### config.mk
export PLATFORM = ihp-sg13g2
export DESIGN_NAME = divide_scheduler_flat
export DESIGN_NICKNAME = d
export VERILOG_FILES = /design/src/rtl/divide_scheduler_if.sv /design/src/rtl/divide_scheduler.sv /design/src/flat_wrapper.sv
export SDC_FILE = /design/constraint.sdc
export NUM_CORES = 1
export LEC_CHECK = 0
export ABC_AREA = 1
export BUFFER_PORTS_ARGS = -buffer_cell sg13g2_buf_2
export CORE_UTILIZATION = 49
export DETAILED_ROUTE_END_ITERATION = 12
export GPL_TIMING_DRIVEN = 0
export PLACE_DENSITY_LB_ADDON = 0.12
export SYNTH_ARGS = -nofsm -noshare
export SYNTH_HDL_FRONTEND = slang
export SYNTH_SLANG_ARGS = --single-unit
### constraint.sdc
create_clock -name clk -period 1.4 [get_ports clk]
set_input_delay 0.07 -clock clk [delete_from_list [all_inputs] [get_ports clk]]
set_output_delay 0.07 -clock clk [all_outputs]
set_load 0.005 [all_outputs]
### src/rtl/divide_scheduler_if.sv
// Bundle between the voice engines, the divide_scheduler and its divide instance.
// The master view belongs to the environment; the slave view belongs to the scheduler.
interface divide_scheduler_if #(
  parameter int NUM_REQ = 4
) ();
  localparam int IDW = $clog2(NUM_REQ);

  logic                    enable;
  logic [NUM_REQ-1:0]      req;
  logic [16*NUM_REQ-1:0]   req_num;
  logic [16*NUM_REQ-1:0]   req_coef;
  logic [NUM_REQ-1:0]      gnt;
  logic [15:0]             div_numerator;
  logic [3:0]              div_a;
  logic [3:0]              div_b;
  logic [3:0]              div_c;
  logic [3:0]              div_d;
  logic [15:0]             div_dout;
  logic                    rsp_valid;
  logic [IDW-1:0]          rsp_id;
  logic [15:0]             rsp_data;
  logic                    busy;

  modport master (
    output enable, req, req_num, req_coef, div_dout,
    input  gnt, div_numerator, div_a, div_b, div_c, div_d,
    input  rsp_valid, rsp_id, rsp_data, busy
  );

  modport slave (
    input  enable, req, req_num, req_coef, div_dout,
    output gnt, div_numerator, div_a, div_b, div_c, div_d,
    output rsp_valid, rsp_id, rsp_data, busy
  );
endinterface

### src/rtl/divide_scheduler.sv
// Round-robin time-sharing of one divide scaler between NUM_REQ requesters; an ID
// tag pipeline follows each operation through divide and returns the tagged result.
module divide_scheduler #(
  parameter int NUM_REQ = 4,
  parameter int DIV_LAT = 2
) (
  input  logic              clk,
  input  logic              reset,
  divide_scheduler_if.slave bus
);
  localparam int IDW    = $clog2(NUM_REQ);
  localparam int STAGES = DIV_LAT + 1;
  localparam int DATA_W = 16;
  localparam int COEF_W = 16;
  localparam int SH_W   = COEF_W / 4;

  typedef enum logic [1:0] {S_IDLE, S_RUN, S_DRAIN} state_t;

  state_t                           r_state;
  logic                             r_busy;
  logic [IDW-1:0]                   r_ptr;
  logic [NUM_REQ-1:0]               r_gnt;
  logic signed [DATA_W-1:0]         r_div_num;
  logic [SH_W-1:0]                  r_div_a;
  logic [SH_W-1:0]                  r_div_b;
  logic [SH_W-1:0]                  r_div_c;
  logic [SH_W-1:0]                  r_div_d;
  logic [STAGES-1:0]                r_vld_p;
  logic [STAGES-1:0][IDW-1:0]       r_id_p;
  logic                             r_rsp_valid;
  logic [IDW-1:0]                   r_rsp_id;
  logic signed [DATA_W-1:0]         r_rsp_data;

  logic [IDW-1:0]                   w_idx      [NUM_REQ];
  logic [DATA_W-1:0]                w_num_arr  [NUM_REQ];
  logic [COEF_W-1:0]                w_coef_arr [NUM_REQ];
  logic                             w_hit;
  logic [IDW-1:0]                   w_win;
  logic [DATA_W-1:0]                w_sel_num;
  logic [COEF_W-1:0]                w_sel_coef;
  logic                             w_issue;
  logic                             w_empty;
  logic [NUM_REQ-1:0]               w_gnt_oh;

  function automatic logic [IDW-1:0] ring_idx(input logic [IDW-1:0] base, input int off);
    int s;
    s = int'(base) + off;
    if (s >= NUM_REQ) s = s - NUM_REQ;
    return IDW'(s);
  endfunction

  // w_idx[k] is the requester examined k-th when searching upward from the pointer.
  for (genvar g = 0; g < NUM_REQ; g++) begin : g_lane
    assign w_idx[g]      = ring_idx(r_ptr, g);
    assign w_num_arr[g]  = bus.req_num[DATA_W*g +: DATA_W];
    assign w_coef_arr[g] = bus.req_coef[COEF_W*g +: COEF_W];
  end

  always_comb begin
    w_hit      = 1'b0;
    w_win      = '0;
    w_sel_num  = '0;
    w_sel_coef = '0;
    for (int k = 0; k < NUM_REQ; k++) begin
      if (!w_hit && bus.req[w_idx[k]]) begin
        w_hit      = 1'b1;
        w_win      = w_idx[k];
        w_sel_num  = w_num_arr[w_idx[k]];
        w_sel_coef = w_coef_arr[w_idx[k]];
      end
    end
  end

  assign w_issue  = (r_state == S_RUN) && bus.enable && w_hit;
  assign w_empty  = ~|r_vld_p;
  assign w_gnt_oh = NUM_REQ'(1) << w_win;

  // p0: issue edge; pN: tag N edges into divide; p(STAGES-1) lines up with div_dout
  always_ff @(posedge clk or negedge reset) begin
    if (!reset) begin
      r_state     <= S_IDLE;
      r_busy      <= 1'b0;
      r_ptr       <= '0;
      r_gnt       <= '0;
      r_div_num   <= '0;
      r_div_a     <= '0;
      r_div_b     <= '0;
      r_div_c     <= '0;
      r_div_d     <= '0;
      r_vld_p     <= '0;
      r_rsp_valid <= 1'b0;
      r_rsp_id    <= '0;
      r_rsp_data  <= '0;
    end else begin
      case (r_state)
        S_IDLE: begin
          r_state <= bus.enable ? S_RUN : S_IDLE;
          r_busy  <= bus.enable;
        end
        S_RUN: begin
          r_state <= bus.enable ? S_RUN : S_DRAIN;
          r_busy  <= 1'b1;
        end
        S_DRAIN: begin
          if (w_empty) begin
            r_state <= bus.enable ? S_RUN : S_IDLE;
            r_busy  <= bus.enable;
          end else begin
            r_busy  <= 1'b1;
          end
        end
        default: begin
          r_state <= S_IDLE;
          r_busy  <= 1'b0;
        end
      endcase

      r_gnt <= w_issue ? w_gnt_oh : '0;
      if (w_issue) begin
        r_ptr     <= ring_idx(w_win, 1);
        r_div_num <= w_sel_num;
        r_div_a   <= w_sel_coef[4*SH_W-1:3*SH_W];
        r_div_b   <= w_sel_coef[3*SH_W-1:2*SH_W];
        r_div_c   <= w_sel_coef[2*SH_W-1:SH_W];
        r_div_d   <= w_sel_coef[SH_W-1:0];
      end

      r_vld_p     <= {r_vld_p[STAGES-2:0], w_issue};
      // Results are only taken when the tag says divide is holding one of ours.
      r_rsp_valid <= r_vld_p[STAGES-1];
      if (r_vld_p[STAGES-1]) begin
        r_rsp_id   <= r_id_p[STAGES-1];
        r_rsp_data <= bus.div_dout;
      end
    end
  end

  // Tag IDs are meaningful only alongside r_vld_p, so they carry no reset.
  always_ff @(posedge clk) begin
    r_id_p <= {r_id_p[STAGES-2:0], w_win};
  end

  assign bus.gnt           = r_gnt;
  assign bus.div_numerator = r_div_num;
  assign bus.div_a         = r_div_a;
  assign bus.div_b         = r_div_b;
  assign bus.div_c         = r_div_c;
  assign bus.div_d         = r_div_d;
  assign bus.rsp_valid     = r_rsp_valid;
  assign bus.rsp_id        = r_rsp_id;
  assign bus.rsp_data      = r_rsp_data;
  assign bus.busy          = r_busy;
endmodule

### src/flat_wrapper.sv
// flat-port wrapper written by rule: the top's interface ports become plain ports
module divide_scheduler_flat 
#(
  parameter int NUM_REQ = 4,
  parameter int DIV_LAT = 2
)
  (clk, reset, bus_enable, bus_req, bus_req_num, bus_req_coef, bus_div_dout, bus_gnt, bus_div_numerator, bus_div_a, bus_div_b, bus_div_c, bus_div_d, bus_rsp_valid, bus_rsp_id, bus_rsp_data, bus_busy);
  divide_scheduler_if #(.NUM_REQ(NUM_REQ)) bus_i ();
  input  logic clk;
  input  logic reset;
  input wire logic [$bits(bus_i.enable)-1:0] bus_enable;
  input wire logic [$bits(bus_i.req)-1:0] bus_req;
  input wire logic [$bits(bus_i.req_num)-1:0] bus_req_num;
  input wire logic [$bits(bus_i.req_coef)-1:0] bus_req_coef;
  input wire logic [$bits(bus_i.div_dout)-1:0] bus_div_dout;
  output wire logic [$bits(bus_i.gnt)-1:0] bus_gnt;
  output wire logic [$bits(bus_i.div_numerator)-1:0] bus_div_numerator;
  output wire logic [$bits(bus_i.div_a)-1:0] bus_div_a;
  output wire logic [$bits(bus_i.div_b)-1:0] bus_div_b;
  output wire logic [$bits(bus_i.div_c)-1:0] bus_div_c;
  output wire logic [$bits(bus_i.div_d)-1:0] bus_div_d;
  output wire logic [$bits(bus_i.rsp_valid)-1:0] bus_rsp_valid;
  output wire logic [$bits(bus_i.rsp_id)-1:0] bus_rsp_id;
  output wire logic [$bits(bus_i.rsp_data)-1:0] bus_rsp_data;
  output wire logic [$bits(bus_i.busy)-1:0] bus_busy;
  assign bus_i.enable = bus_enable;
  assign bus_i.req = bus_req;
  assign bus_i.req_num = bus_req_num;
  assign bus_i.req_coef = bus_req_coef;
  assign bus_i.div_dout = bus_div_dout;
  assign bus_gnt = bus_i.gnt;
  assign bus_div_numerator = bus_i.div_numerator;
  assign bus_div_a = bus_i.div_a;
  assign bus_div_b = bus_i.div_b;
  assign bus_div_c = bus_i.div_c;
  assign bus_div_d = bus_i.div_d;
  assign bus_rsp_valid = bus_i.rsp_valid;
  assign bus_rsp_id = bus_i.rsp_id;
  assign bus_rsp_data = bus_i.rsp_data;
  assign bus_busy = bus_i.busy;
  divide_scheduler #(.NUM_REQ(NUM_REQ), .DIV_LAT(DIV_LAT)) u_core (.clk(clk), .reset(reset), .bus(bus_i));
endmodule
==> impl_metrics.tcl, run 1 <==
set metrics [dict create \
    synth_seq_cells 69 \
    grt_max_degree 17 \
    synth_area_um2 9860 \
    final-setup-viol-count 36 \
    drc_errors 0 \
    path_max_fanout 8 \
    drt_iter0_markers 497 \
    r2r_end "u_core.bus.div_d[1]" \
    synth_top_area_cell "dfrbpq_1" \
    timing.hold.ws_ns 0.129 \
    n_fill_cell 952 \
    max_freq_mhz 671 \
    overflow 0 \
    cts_root_buffer "buf_8" \
    finalMaxSlewViolations 0 \
    required_ns 1.57 \
    area_growth_syn_to_layout_pct 50.9 \
    reg2reg_slack_ns -0.09 \
    clock-sinks 69 \
    timing.rr.start "u_core.r_ptr[0]" \
    hpwlAfterDp_um 23500 \
    cap_violations 0 \
    fp-row-count 37 \
    grt_util_metal4_pct 0.261 \
    synthCells 838 \
    drv_fanout 1 \
    grt_pass1_vias 6602 \
    core_area_um2 19700 \
    min_period_over_period_pct 106 \
    syn_avg_cell_area_um2 11.8 \
    die_h_um 177 \
    dieWidth_um 177 \
    min-delay-start "bus_req_coef[56]" \
    finalNetCount 1342 \
    worstRegToRegCells 14 \
    clock_path_buffers 2 \
    firstDrtPassIters 4 \
    grt_pass1_wl_um 46700 \
    final.setup_skew_ns 0.00649 \
    status "finished, violations left" \
    hold_path_depth 7 \
    ys_warn_count 1 \
    ff_latch_area_um2 3380 \
    endpoint_kind "flop" \
    antenna_found_initial 0 \
    hold_viol_final 0 \
    ant_nets 0 \
    wirelength_um 31700 \
    cp.arrival_ns 1.66 \
    cts-buffers-inserted 17 \
    worstMarginPinSlew_ns 0.260 \
    leakage_nw 434 \
    multiInputGateArea_um2 5820 \
    cts_tree "built" \
    hold_end "u_core.bus.div_b[0]" \
    start_kind "flop" \
    fp.dieArea_um2 31300 \
    clock_latency_ns 0.29 \
    port-buffer-count 206 \
    clkSlewWorstSetupHoldPaths_ns 0.03 \
    tap_cells 0 \
    use_metal3_pct 20.7 \
    relSlewSlack_pct 89.6 \
    wl_per_cell_um 26.4 \
    power_per_cell_area_nw_per_um2 1040 \
    failed_checks "max-fanout violations, negative setup slack" \
    placed_area_um2 12200 \
    grt_use_metal2_pct 34.1 \
    criticalPathCategory "reg -> reg" \
    stdcell_area_um2 14900 \
    grt_busiest_layer "Metal2" \
    setup_ws_ns -0.0894 \
    gp_congestion 0.554 \
    io_pins 207 \
    synthTopCellsByArea "dfrbpq_1, nand2_1, o21ai_1, nor2_1, nor2_2" \
    drive_gt1_share_pct 39.7 \
    yosysSeqAreaShare_pct 34.3 \
    n_antenna_cell 0 \
    hp-class "in -> reg" \
    htreeDepth 4 \
    synth.distinct_cells 27 \
    rsz0062_at_grt "yes" \
    synth_top_area_share_pct 34.3 \
    track_usage_pct 13.4 \
    initial_utilization_pct 49.9 \
    period_needed_ns 1.49 \
    peakVddDrop_uv 43700 \
    num_vias 6782 \
    viasPerCell 5.65 \
]
-- cell usage in the layout (no fill, tap or decap), types with 2 or more instances in the layout --
cell type	n
tiehi	6
buf_4	4
nand2b_1	3
mux2_1	18
nor2_2	70
nand4_1	2
buf_1	91
buf_2	230
o21ai_1	129
nand2_1	215
inv_1	90
dfrbpq_1	68
nand3b_1	2
buf_8	26
a21oi_2	3
nor3_2	3
nand3_1	38
nor2_1	40
dlygate4sd3_1	17
nand2_2	105
buf_16	31
-- cells by family (layout without fill, tap and decap cells) --
| family | Yosys count | after routing | synth area share [%] |
|---|---|---|---|
| AO/OA/AOI/OAI | 132 | 132 | 12.2 |
| XOR/XNOR | 2 | 2 | 0.294 |
| buffers and inverters | 135 | 492 | 10.4 |
| flip-flops | 69 | 69 | 34.3 |
| multiplexers | 18 | 18 | 3.31 |
| other | 1 | 6 | 0.0736 |
| AND/OR/NAND/NOR | 481 | 481 | 39.4 |
-- routing by layer --
| layer | up-vias | wire length [um] |
|---|---|---|
| Metal1 | 3376 | - |
| Metal2 | 3079 | 15600 |
| Metal3 | 323 | 13700 |
| Metal4 | 4 | 2310 |
| Metal5 | - | 26 |
-- critical path, stage by stage (launching register included) --
cell      delay, ns
dfrbpq_2       0.23
buf_16         0.10
buf_16         0.07
xnor2_1        0.12
nand2_2        0.05
nand2_2        0.06
nor2_2         0.08
nand3_1        0.13
nand2_2        0.14
buf_8          0.12
buf_16         0.08
nand2_2        0.04
nand2_2        0.04
nor2_2         0.04
nor2_2         0.05
-- where the power goes --
| group | switching, mW | internal [mW] |
|---|---|---|
| clock network | 0.781 | 1.73 |
| registers | 0.301 | 3.96 |
| logic | 4.44 | 4.27 |
-- flip-flops by register name (all words and copies together) (netlist names) --
signal	count
u_core.bus.rsp_valid	1
u_core.bus.gnt	4
u_core.bus.div_b	4
u_core.bus.div_numerator	16
u_core.r_id_p	6
u_core.r_state	2
u_core.bus.div_d	4
u_core.bus.rsp_data	16
u_core.bus.rsp_id	2
u_core.bus.busy	1
u_core.r_vld_p	3
u_core.r_ptr	2
u_core.bus.div_a	4
u_core.bus.div_c	4
-- Yosys cell counts, drive strengths merged --
master / n
xor2: 1
mux2: 18
nor2: 110
nor3: 4
o21ai: 129
tiehi: 1
nand3: 38
inv: 82
xnor2: 1
nor2b: 1
nand2b: 3
buf: 53
a21oi: 3
nand4: 2
nand2: 320
and2: 1
nand3b: 2
dfrbpq: 69
-- cell type report --
class / count / share of cell area (%)
Clock buffer: 17 / 5.04
Tie cell: 6 / 0.293
Timing Repair Buffer: 330 / 24.3
Multi-Input combinational cell: 633 / 39.1
Sequential cell: 69 / 22.7
Inverter: 82 / 3.13
Clock inverter: 11 / 0.403
Buffer: 52 / 4.96
-- through the flow --
step                      TNS, ns  setup WS, ns  instances  total power, mW  utilization, %
after detailed placement   -18.18        -0.587       1112             10.4            61.9
after global routing        -5.57        -0.195       1200             16.3            75.4
after global placement     -0.839       -0.0804       1049             9.97            59.6
after CTS                   -1.70       -0.0785       1195             14.9            73.9
after floorplan                 0         0.177        843             8.09               -
final                       -2.34       -0.0894       1200             15.5            75.4
-- worst max path at each step --
stage,cells past startpoint,slack (ns),endpoint,from
global placement,11,-0.08,u_core.bus.div_numerator[10],u_core.r_ptr[0]
finish,14,-0.09,u_core.bus.div_d[1],u_core.r_ptr[0]
global route,14,-0.20,u_core.bus.div_d[1],u_core.r_ptr[0]
CTS,14,-0.08,u_core.bus.div_c[2],u_core.r_ptr[0]
detailed placement,14,-0.59,u_core.bus.div_numerator[11],u_core.r_ptr[0]
floorplan,13,0.18,u_core.bus.div_numerator[3],u_core.r_ptr[0]
-- timing repair --
| action | in CTS | in global routing |
|---|---|---|
| resized for setup | 179 | 45 |
| hold buffers | 17 | 0 |
| setup endpoints to repair | 41 | 40 |
| hold endpoints to repair | 17 | 0 |
| setup buffers | 39 | 7 |
| pin swaps | 52 | 41 |
No activity file was read; power rests on OpenSTA's default activity.
==> inputs of run 2 (changes only) <==
--- a/config.mk
+++ b/config.mk
@@ -7,10 +7,11 @@
 export LEC_CHECK = 0
 export ABC_AREA = 1
 export BUFFER_PORTS_ARGS = -buffer_cell sg13g2_buf_2
-export CORE_UTILIZATION = 49
+export CORE_UTILIZATION = 53
 export DETAILED_ROUTE_END_ITERATION = 12
 export GPL_TIMING_DRIVEN = 0
 export PLACE_DENSITY_LB_ADDON = 0.12
+export SETUP_SLACK_MARGIN = 0.4
 export SYNTH_ARGS = -nofsm -noshare
 export SYNTH_HDL_FRONTEND = slang
 export SYNTH_SLANG_ARGS = --single-unit
==> run 2 against run 1 <==
Compared with the run above:
- the run still ends with max-fanout violations, negative setup slack unresolved
- combinational power rose by 9.8%
- cell count is 1.1% higher
- hold slack got worse by 0.080 ns
- first-iteration DRC count is 44% higher
- die area decreased by 6.1%
- sequential cell count unchanged
- core utilization grew 7.5 points
- non-clock buffer count up 13
- sequential power about the same
- sequential share of layout area is essentially flat
- register-to-register slack got worse by 0.16 ns
- largest cell class unchanged
==> impl_metrics.tcl, run 2 (same netlist as run 1, synthesis figures left out) <==
set metrics [dict create \
    grt_pass1_vias 6873 \
    cp.arrival_ns 1.87 \
    clkSlewWorstSetupHoldPaths_ns 0.04 \
    p_int_mw 9.52 \
    p_comb_share_pct 62.2 \
    status "finished, violations left" \
    period_needed_ns 1.65 \
    tns_ns -5.83 \
    place_ws_ns -0.523 \
    drive_gt1_share_pct 40.5 \
    relSlewSlack_pct 89.6 \
    drt_iter0_markers 715 \
    start_kind "flop" \
    endpoint_kind "flop" \
    n_fill_cell 721 \
    initial_utilization_pct 54.9 \
    switching_power_mw 5.85 \
    grt_pass1_wl_um 49200 \
    worstMarginPinSlew_ns 0.261 \
    leakage_nw 341 \
    finalNetCount 1355 \
    criticalPathCategory "reg -> reg" \
    swShare_pct 38.1 \
    clock_path_buffers 2 \
    metal3_length_um 15100 \
    min_period_over_period_pct 118 \
    n_antenna_cell 0 \
    hold_viol_final 0 \
    rsz0062_at_grt "yes" \
    reg2reg_slack_ns -0.25 \
    viasPerCell 5.93 \
    fp-row-count 35 \
    mostFrequentLayoutCell "buf_2" \
    path_max_fanout 8 \
    clockPowerShare_pct 10.0 \
    num_vias 7188 \
    tap_cells 0 \
    track_usage_pct 15.2 \
    multiInputGateArea_um2 5840 \
    core_area_um2 18000 \
    area_growth_syn_to_layout_pct 51.1 \
    firstDrtPassIters 5 \
    finalMaxSlewViolations 0 \
    dieWidth_um 171 \
    power_per_cell_area_nw_per_um2 1030 \
    final.setup_skew_ns 0.00826 \
    hp-class "in -> reg" \
    grt_max_degree 17 \
    cap_violations 0 \
    port-buffer-count 206 \
    htreeDepth 4 \
    peakVddDrop_uv 38300 \
    clock-sinks 69 \
    gp_congestion 0.572 \
    setup_ws_ns -0.254 \
    clock_latency_ns 0.34 \
    max_freq_mhz 605 \
    fp.dieArea_um2 29400 \
    cts_tree "built" \
    wl_metal2_um 17000 \
    cts_root_buffer "buf_4" \
    hpwlAfterDp_um 23800 \
    required_ns 1.61 \
    final-setup-viol-count 40 \
    die_h_um 171 \
    drv_fanout 1 \
    seqPwrFrac_pct 27.8 \
    layout_common_cells "buf_2, nand2_1, o21ai_1" \
    route.metal4.wl_um 3740 \
    cts-buffers-inserted 17 \
    failed_checks "max-fanout violations, negative setup slack" \
    ff_latch_area_um2 3380 \
    wirelength_um 35900 \
    wl_per_cell_um 29.6 \
    drc_errors 0 \
    overflow 0 \
    ant_nets 0 \
    antenna_found_initial 0 \
    io_pins 207 \
]
run 2: changes by cell type in the layout (fill, tap and decap cells not counted), moves of 4 or more:
cell,previous run,this run
buf_16,31,21
buf_1,91,97
buf_8,26,42
nand2_1,215,210
nand2_2,105,110
buf_4,4,8
run 2: worst max-delay path, cell delays in order, from the launching register on:
cell and delay (ns):
dfrbpq_2 0.20, buf_16 0.08, buf_16 0.07, buf_16 0.07, xor2_1 0.13, nand2_2 0.08, nand2_2 0.05, buf_1 0.07
buf_1 0.06, buf_1 0.07, buf_1 0.07, buf_2 0.08, inv_2 0.04, nand2_2 0.05, nand3_1 0.16, a21oi_2 0.13
nand2_2 0.06, nand3_1 0.04
run 2: layout make-up:
cell class | instances | share of cell area, %
multi-input combinational | 633 | 39.2
timing repair buffer | 342 | 26.0
sequential | 69 | 22.7
buffer | 53 | 5.63
inverter | 82 | 3.13
clock buffer | 17 | 2.63
clock inverter | 11 | 0.402
tie | 6 | 0.292
run 2: metal layers:
metal | GRT usage [%] | part of all wire [%]
Metal3 | 23.4 | 42
Metal4 | 1.75 | 10
Metal5 | 0 | 0.33
Metal2 | 37.3 | 47
run 2: worst paths after layout:
kind | cells past startpoint | endpoint | startpoint
worst max-delay path | 17 | u_core.r_ptr[1] | u_core.r_ptr[0]
worst min-delay path | 4 | u_core.r_state[0] | bus_enable
worst max register to register | 17 | u_core.r_ptr[1] | u_core.r_ptr[0]
worst min register to register | 0 | u_core.r_id_p[5] | u_core.r_id_p[3]
max in group asynchronous | 4 | u_core.bus.div_b[0] | reset
min in group asynchronous | 2 | u_core.bus.rsp_data[2] | reset
run 2: power groups by stage:
stage | sequential (mW) | clock [mW] | combinational [mW]
6_report | 4.27 | 1.54 | 9.56
5_1_grt | 4.33 | 1.62 | 10.2
4_1_cts | 4.23 | 1.53 | 8.50
3_5_place_dp | 4.25 | 0 | 6.51
3_3_place_gp | 4.21 | 0 | 6.04
2_1_floorplan | 4.23 | 0 | 4.20
run 2: timing repair:
action / 4_1_cts / 5_1_grt
cloned: 0 / 0
gates resized for setup: 137 / 59
endpoints found under the setup margin: 50 / 49
hold endpoints to repair: 18 / 0
pin swaps: 32 / 54
setup buffers: 47 / 11
hold buffers: 17 / 0
run 2: per-stage QoR:
step                power, mW  utilization, %  instances  hold slack, ns  cell area (um2)
floorplan                8.42               -        843           0.151            10100
global placement         10.3            66.7       1049           0.184            12000
detailed placement       10.8            69.2       1110           0.190            12400
CTS                      14.3            80.4       1202          0.0172            14500
global route             16.1            82.9       1213          0.0390            14900
finish                   15.4            82.9       1213          0.0488            14900
==> inputs of run 3 (changes only) <==
--- a/config.mk
+++ b/config.mk
@@ -7,6 +7,7 @@
 export LEC_CHECK = 0
 export ABC_AREA = 1
 export BUFFER_PORTS_ARGS = -buffer_cell sg13g2_buf_2
+export CORE_ASPECT_RATIO = 0.7
 export CORE_UTILIZATION = 53
 export DETAILED_ROUTE_END_ITERATION = 12
 export GPL_TIMING_DRIVEN = 0
==> run 3 against run 2 <==
Compared with the run above:
- the flow still finishes with violations (max-fanout violations, negative setup slack)
- cell count shrank 2.1%
- clock-buffer cell count did not move
- clock skew is 0.0019 ns higher
- non-clock buffer count shrank 25
- sequential cell count unchanged
- wire length down 5.0%
- register-to-register slack improved by 0.11 ns
- core utilization hardly changed
- cell area decreased by 0.79%
==> impl_metrics.tcl, run 3 (same netlist as run 1, synthesis figures left out) <==
set metrics [dict create \
    status "finished, violations left" \
    failed_checks "max-fanout violations, negative setup slack" \
    htreeDepth 4 \
    clockPowerShare_pct 16.1 \
    cts-buffers-inserted 17 \
    ff_latch_area_um2 3380 \
    grt_pass1_vias 6883 \
    drv_fanout 1 \
    p_int_mw 9.88 \
    min_period_over_period_pct 110 \
    track_usage_pct 15.0 \
    tns_ns -3.76 \
    required_ns 1.58 \
    tap_cells 0 \
    seqPwrFrac_pct 27.3 \
    viasPerCell 5.93 \
    worstRegToRegCells 15 \
    grt_pass1_wl_um 49600 \
    hold_viol_final 0 \
    final.setup_skew_ns 0.0101 \
    r2r_end "u_core.bus.div_c[1]" \
    cap_violations 0 \
    place_ws_ns -0.506 \
    swShare_pct 36.9 \
    wirelength_um 34100 \
    period_needed_ns 1.54 \
    rsz0062_at_grt "yes" \
    ant_nets 0 \
    relSlewSlack_pct 87.0 \
    path_max_fanout 7 \
    clock_latency_ns 0.30 \
    drive_gt1_share_pct 41.3 \
    port-buffer-count 206 \
    finalNetCount 1330 \
    stdcell_area_um2 14800 \
    layout_common_cells "buf_2, nand2_1, o21ai_1" \
    wl_per_cell_um 28.7 \
    die_h_um 149 \
    reg2reg_slack_ns -0.14 \
    route.metal4.wl_um 2760 \
    dieWidth_um 198 \
    cp.arrival_ns 1.72 \
    core_area_um2 17800 \
    firstDrtPassIters 5 \
    final_cells 1188 \
    clkSlewWorstSetupHoldPaths_ns 0.03 \
    hp-class "in -> reg" \
    leakage_nw 343 \
    n_fill_cell 694 \
    criticalPathCategory "reg -> reg" \
    peakVddDrop_uv 36600 \
    n_antenna_cell 0 \
    wl_metal2_um 15300 \
    multiInputGateArea_um2 5830 \
    metal3_length_um 15800 \
    cts_tree "built" \
    area_growth_syn_to_layout_pct 49.9 \
    final-setup-viol-count 35 \
    dp_cells 1111 \
    timing.rr.start "u_core.r_ptr[0]" \
    fp.dieArea_um2 29500 \
    endpoint_kind "flop" \
    drc_errors 0 \
    worstMarginPinSlew_ns 0.325 \
    p_comb_share_pct 56.6 \
    power_per_cell_area_nw_per_um2 1060 \
    initial_utilization_pct 55.3 \
    finalMaxSlewViolations 0 \
    hpwlAfterDp_um 24100 \
    grt_max_degree 17 \
    switching_power_mw 5.77 \
    num_vias 7041 \
    crit_start "u_core.r_ptr[0]" \
    start_kind "flop" \
    clock_path_buffers 2 \
    max_freq_mhz 648 \
    fp-row-count 29 \
    gp_congestion 0.589 \
    placed_area_um2 12400 \
    endpoint "u_core.bus.div_c[1]" \
    antenna_found_initial 0 \
    drt_iter0_markers 631 \
    clock-sinks 69 \
    setup_ws_ns -0.144 \
    mostFrequentLayoutCell "buf_2" \
    overflow 0 \
    io_pins 207 \
    cts_root_buffer "buf_8" \
    fin_util_pct 82.8 \
]
==> run 3: layout make-up <==
type | count | area share, %
Clock buffer | 17 | 5.07
Sequential cell | 69 | 22.9
Inverter | 82 | 3.17
Buffer | 53 | 5.01
Multi-Input combinational cell | 633 | 39.5
Clock inverter | 11 | 0.405
Timing Repair Buffer | 317 | 23.7
Tie cell | 6 | 0.295
==> run 3: worst max-delay path, cell delays in order, from the launching register on <==
cell	delay [ns]
dfrbpq_2	0.19
buf_16	0.08
buf_16	0.07
buf_16	0.07
xnor2_1	0.12
nand2_2	0.07
nand2_2	0.06
nor2_2	0.08
nand3_1	0.15
nand2_2	0.15
buf_8	0.11
buf_2	0.09
nand2_2	0.05
nand2_2	0.04
nor2_2	0.04
nor2_2	0.06
==> run 3: through the flow <==
step           power [mW]  hold slack [ns]
2_1_floorplan        8.42            0.151
3_3_place_gp         10.3            0.184
3_5_place_dp         10.8            0.186
4_1_cts              14.9           0.0490
5_1_grt              16.4           0.0226
6_report             15.6           0.0374
==> run 3: timing repair <==
item                                    CTS  global route
hold buffers                             17             0
endpoints found under the hold margin    17             0
gates cloned                              0             0
endpoints found under the setup margin   51            49
pin swaps                                33            20
resized for setup                       146            35
setup buffers                            24             8
==> run 3: worst min path at each step <==
stage,cells after the start,from,to,slack [ns]
2_1_floorplan,1,bus_enable,u_core.r_state[1],0.15
5_1_grt,3,bus_enable,u_core.bus.busy,0.02
3_5_place_dp,0,u_core.r_id_p[0],u_core.r_id_p[2],0.19
3_3_place_gp,0,u_core.r_id_p[1],u_core.r_id_p[3],0.18
4_1_cts,3,bus_enable,u_core.bus.busy,0.05
6_report,3,bus_enable,u_core.bus.busy,0.04
==> run 3: power groups by stage <==
stage	sequential (mW)	clock, mW	combinational [mW]
3_5_place_dp	4.26	0	6.52
5_1_grt	4.34	2.63	9.44
4_1_cts	4.25	2.52	8.14
2_1_floorplan	4.23	0	4.20
3_3_place_gp	4.22	0	6.08
6_report	4.28	2.52	8.85
==> run 3: routing by layer <==
layer   track usage (%)  vias up  share of wire, %
Metal2             35.5     3226                45
Metal4            0.353       19               8.1
Metal1                -     3357                 -
Metal5            0.178        -              0.53
Metal3             25.2      439                46
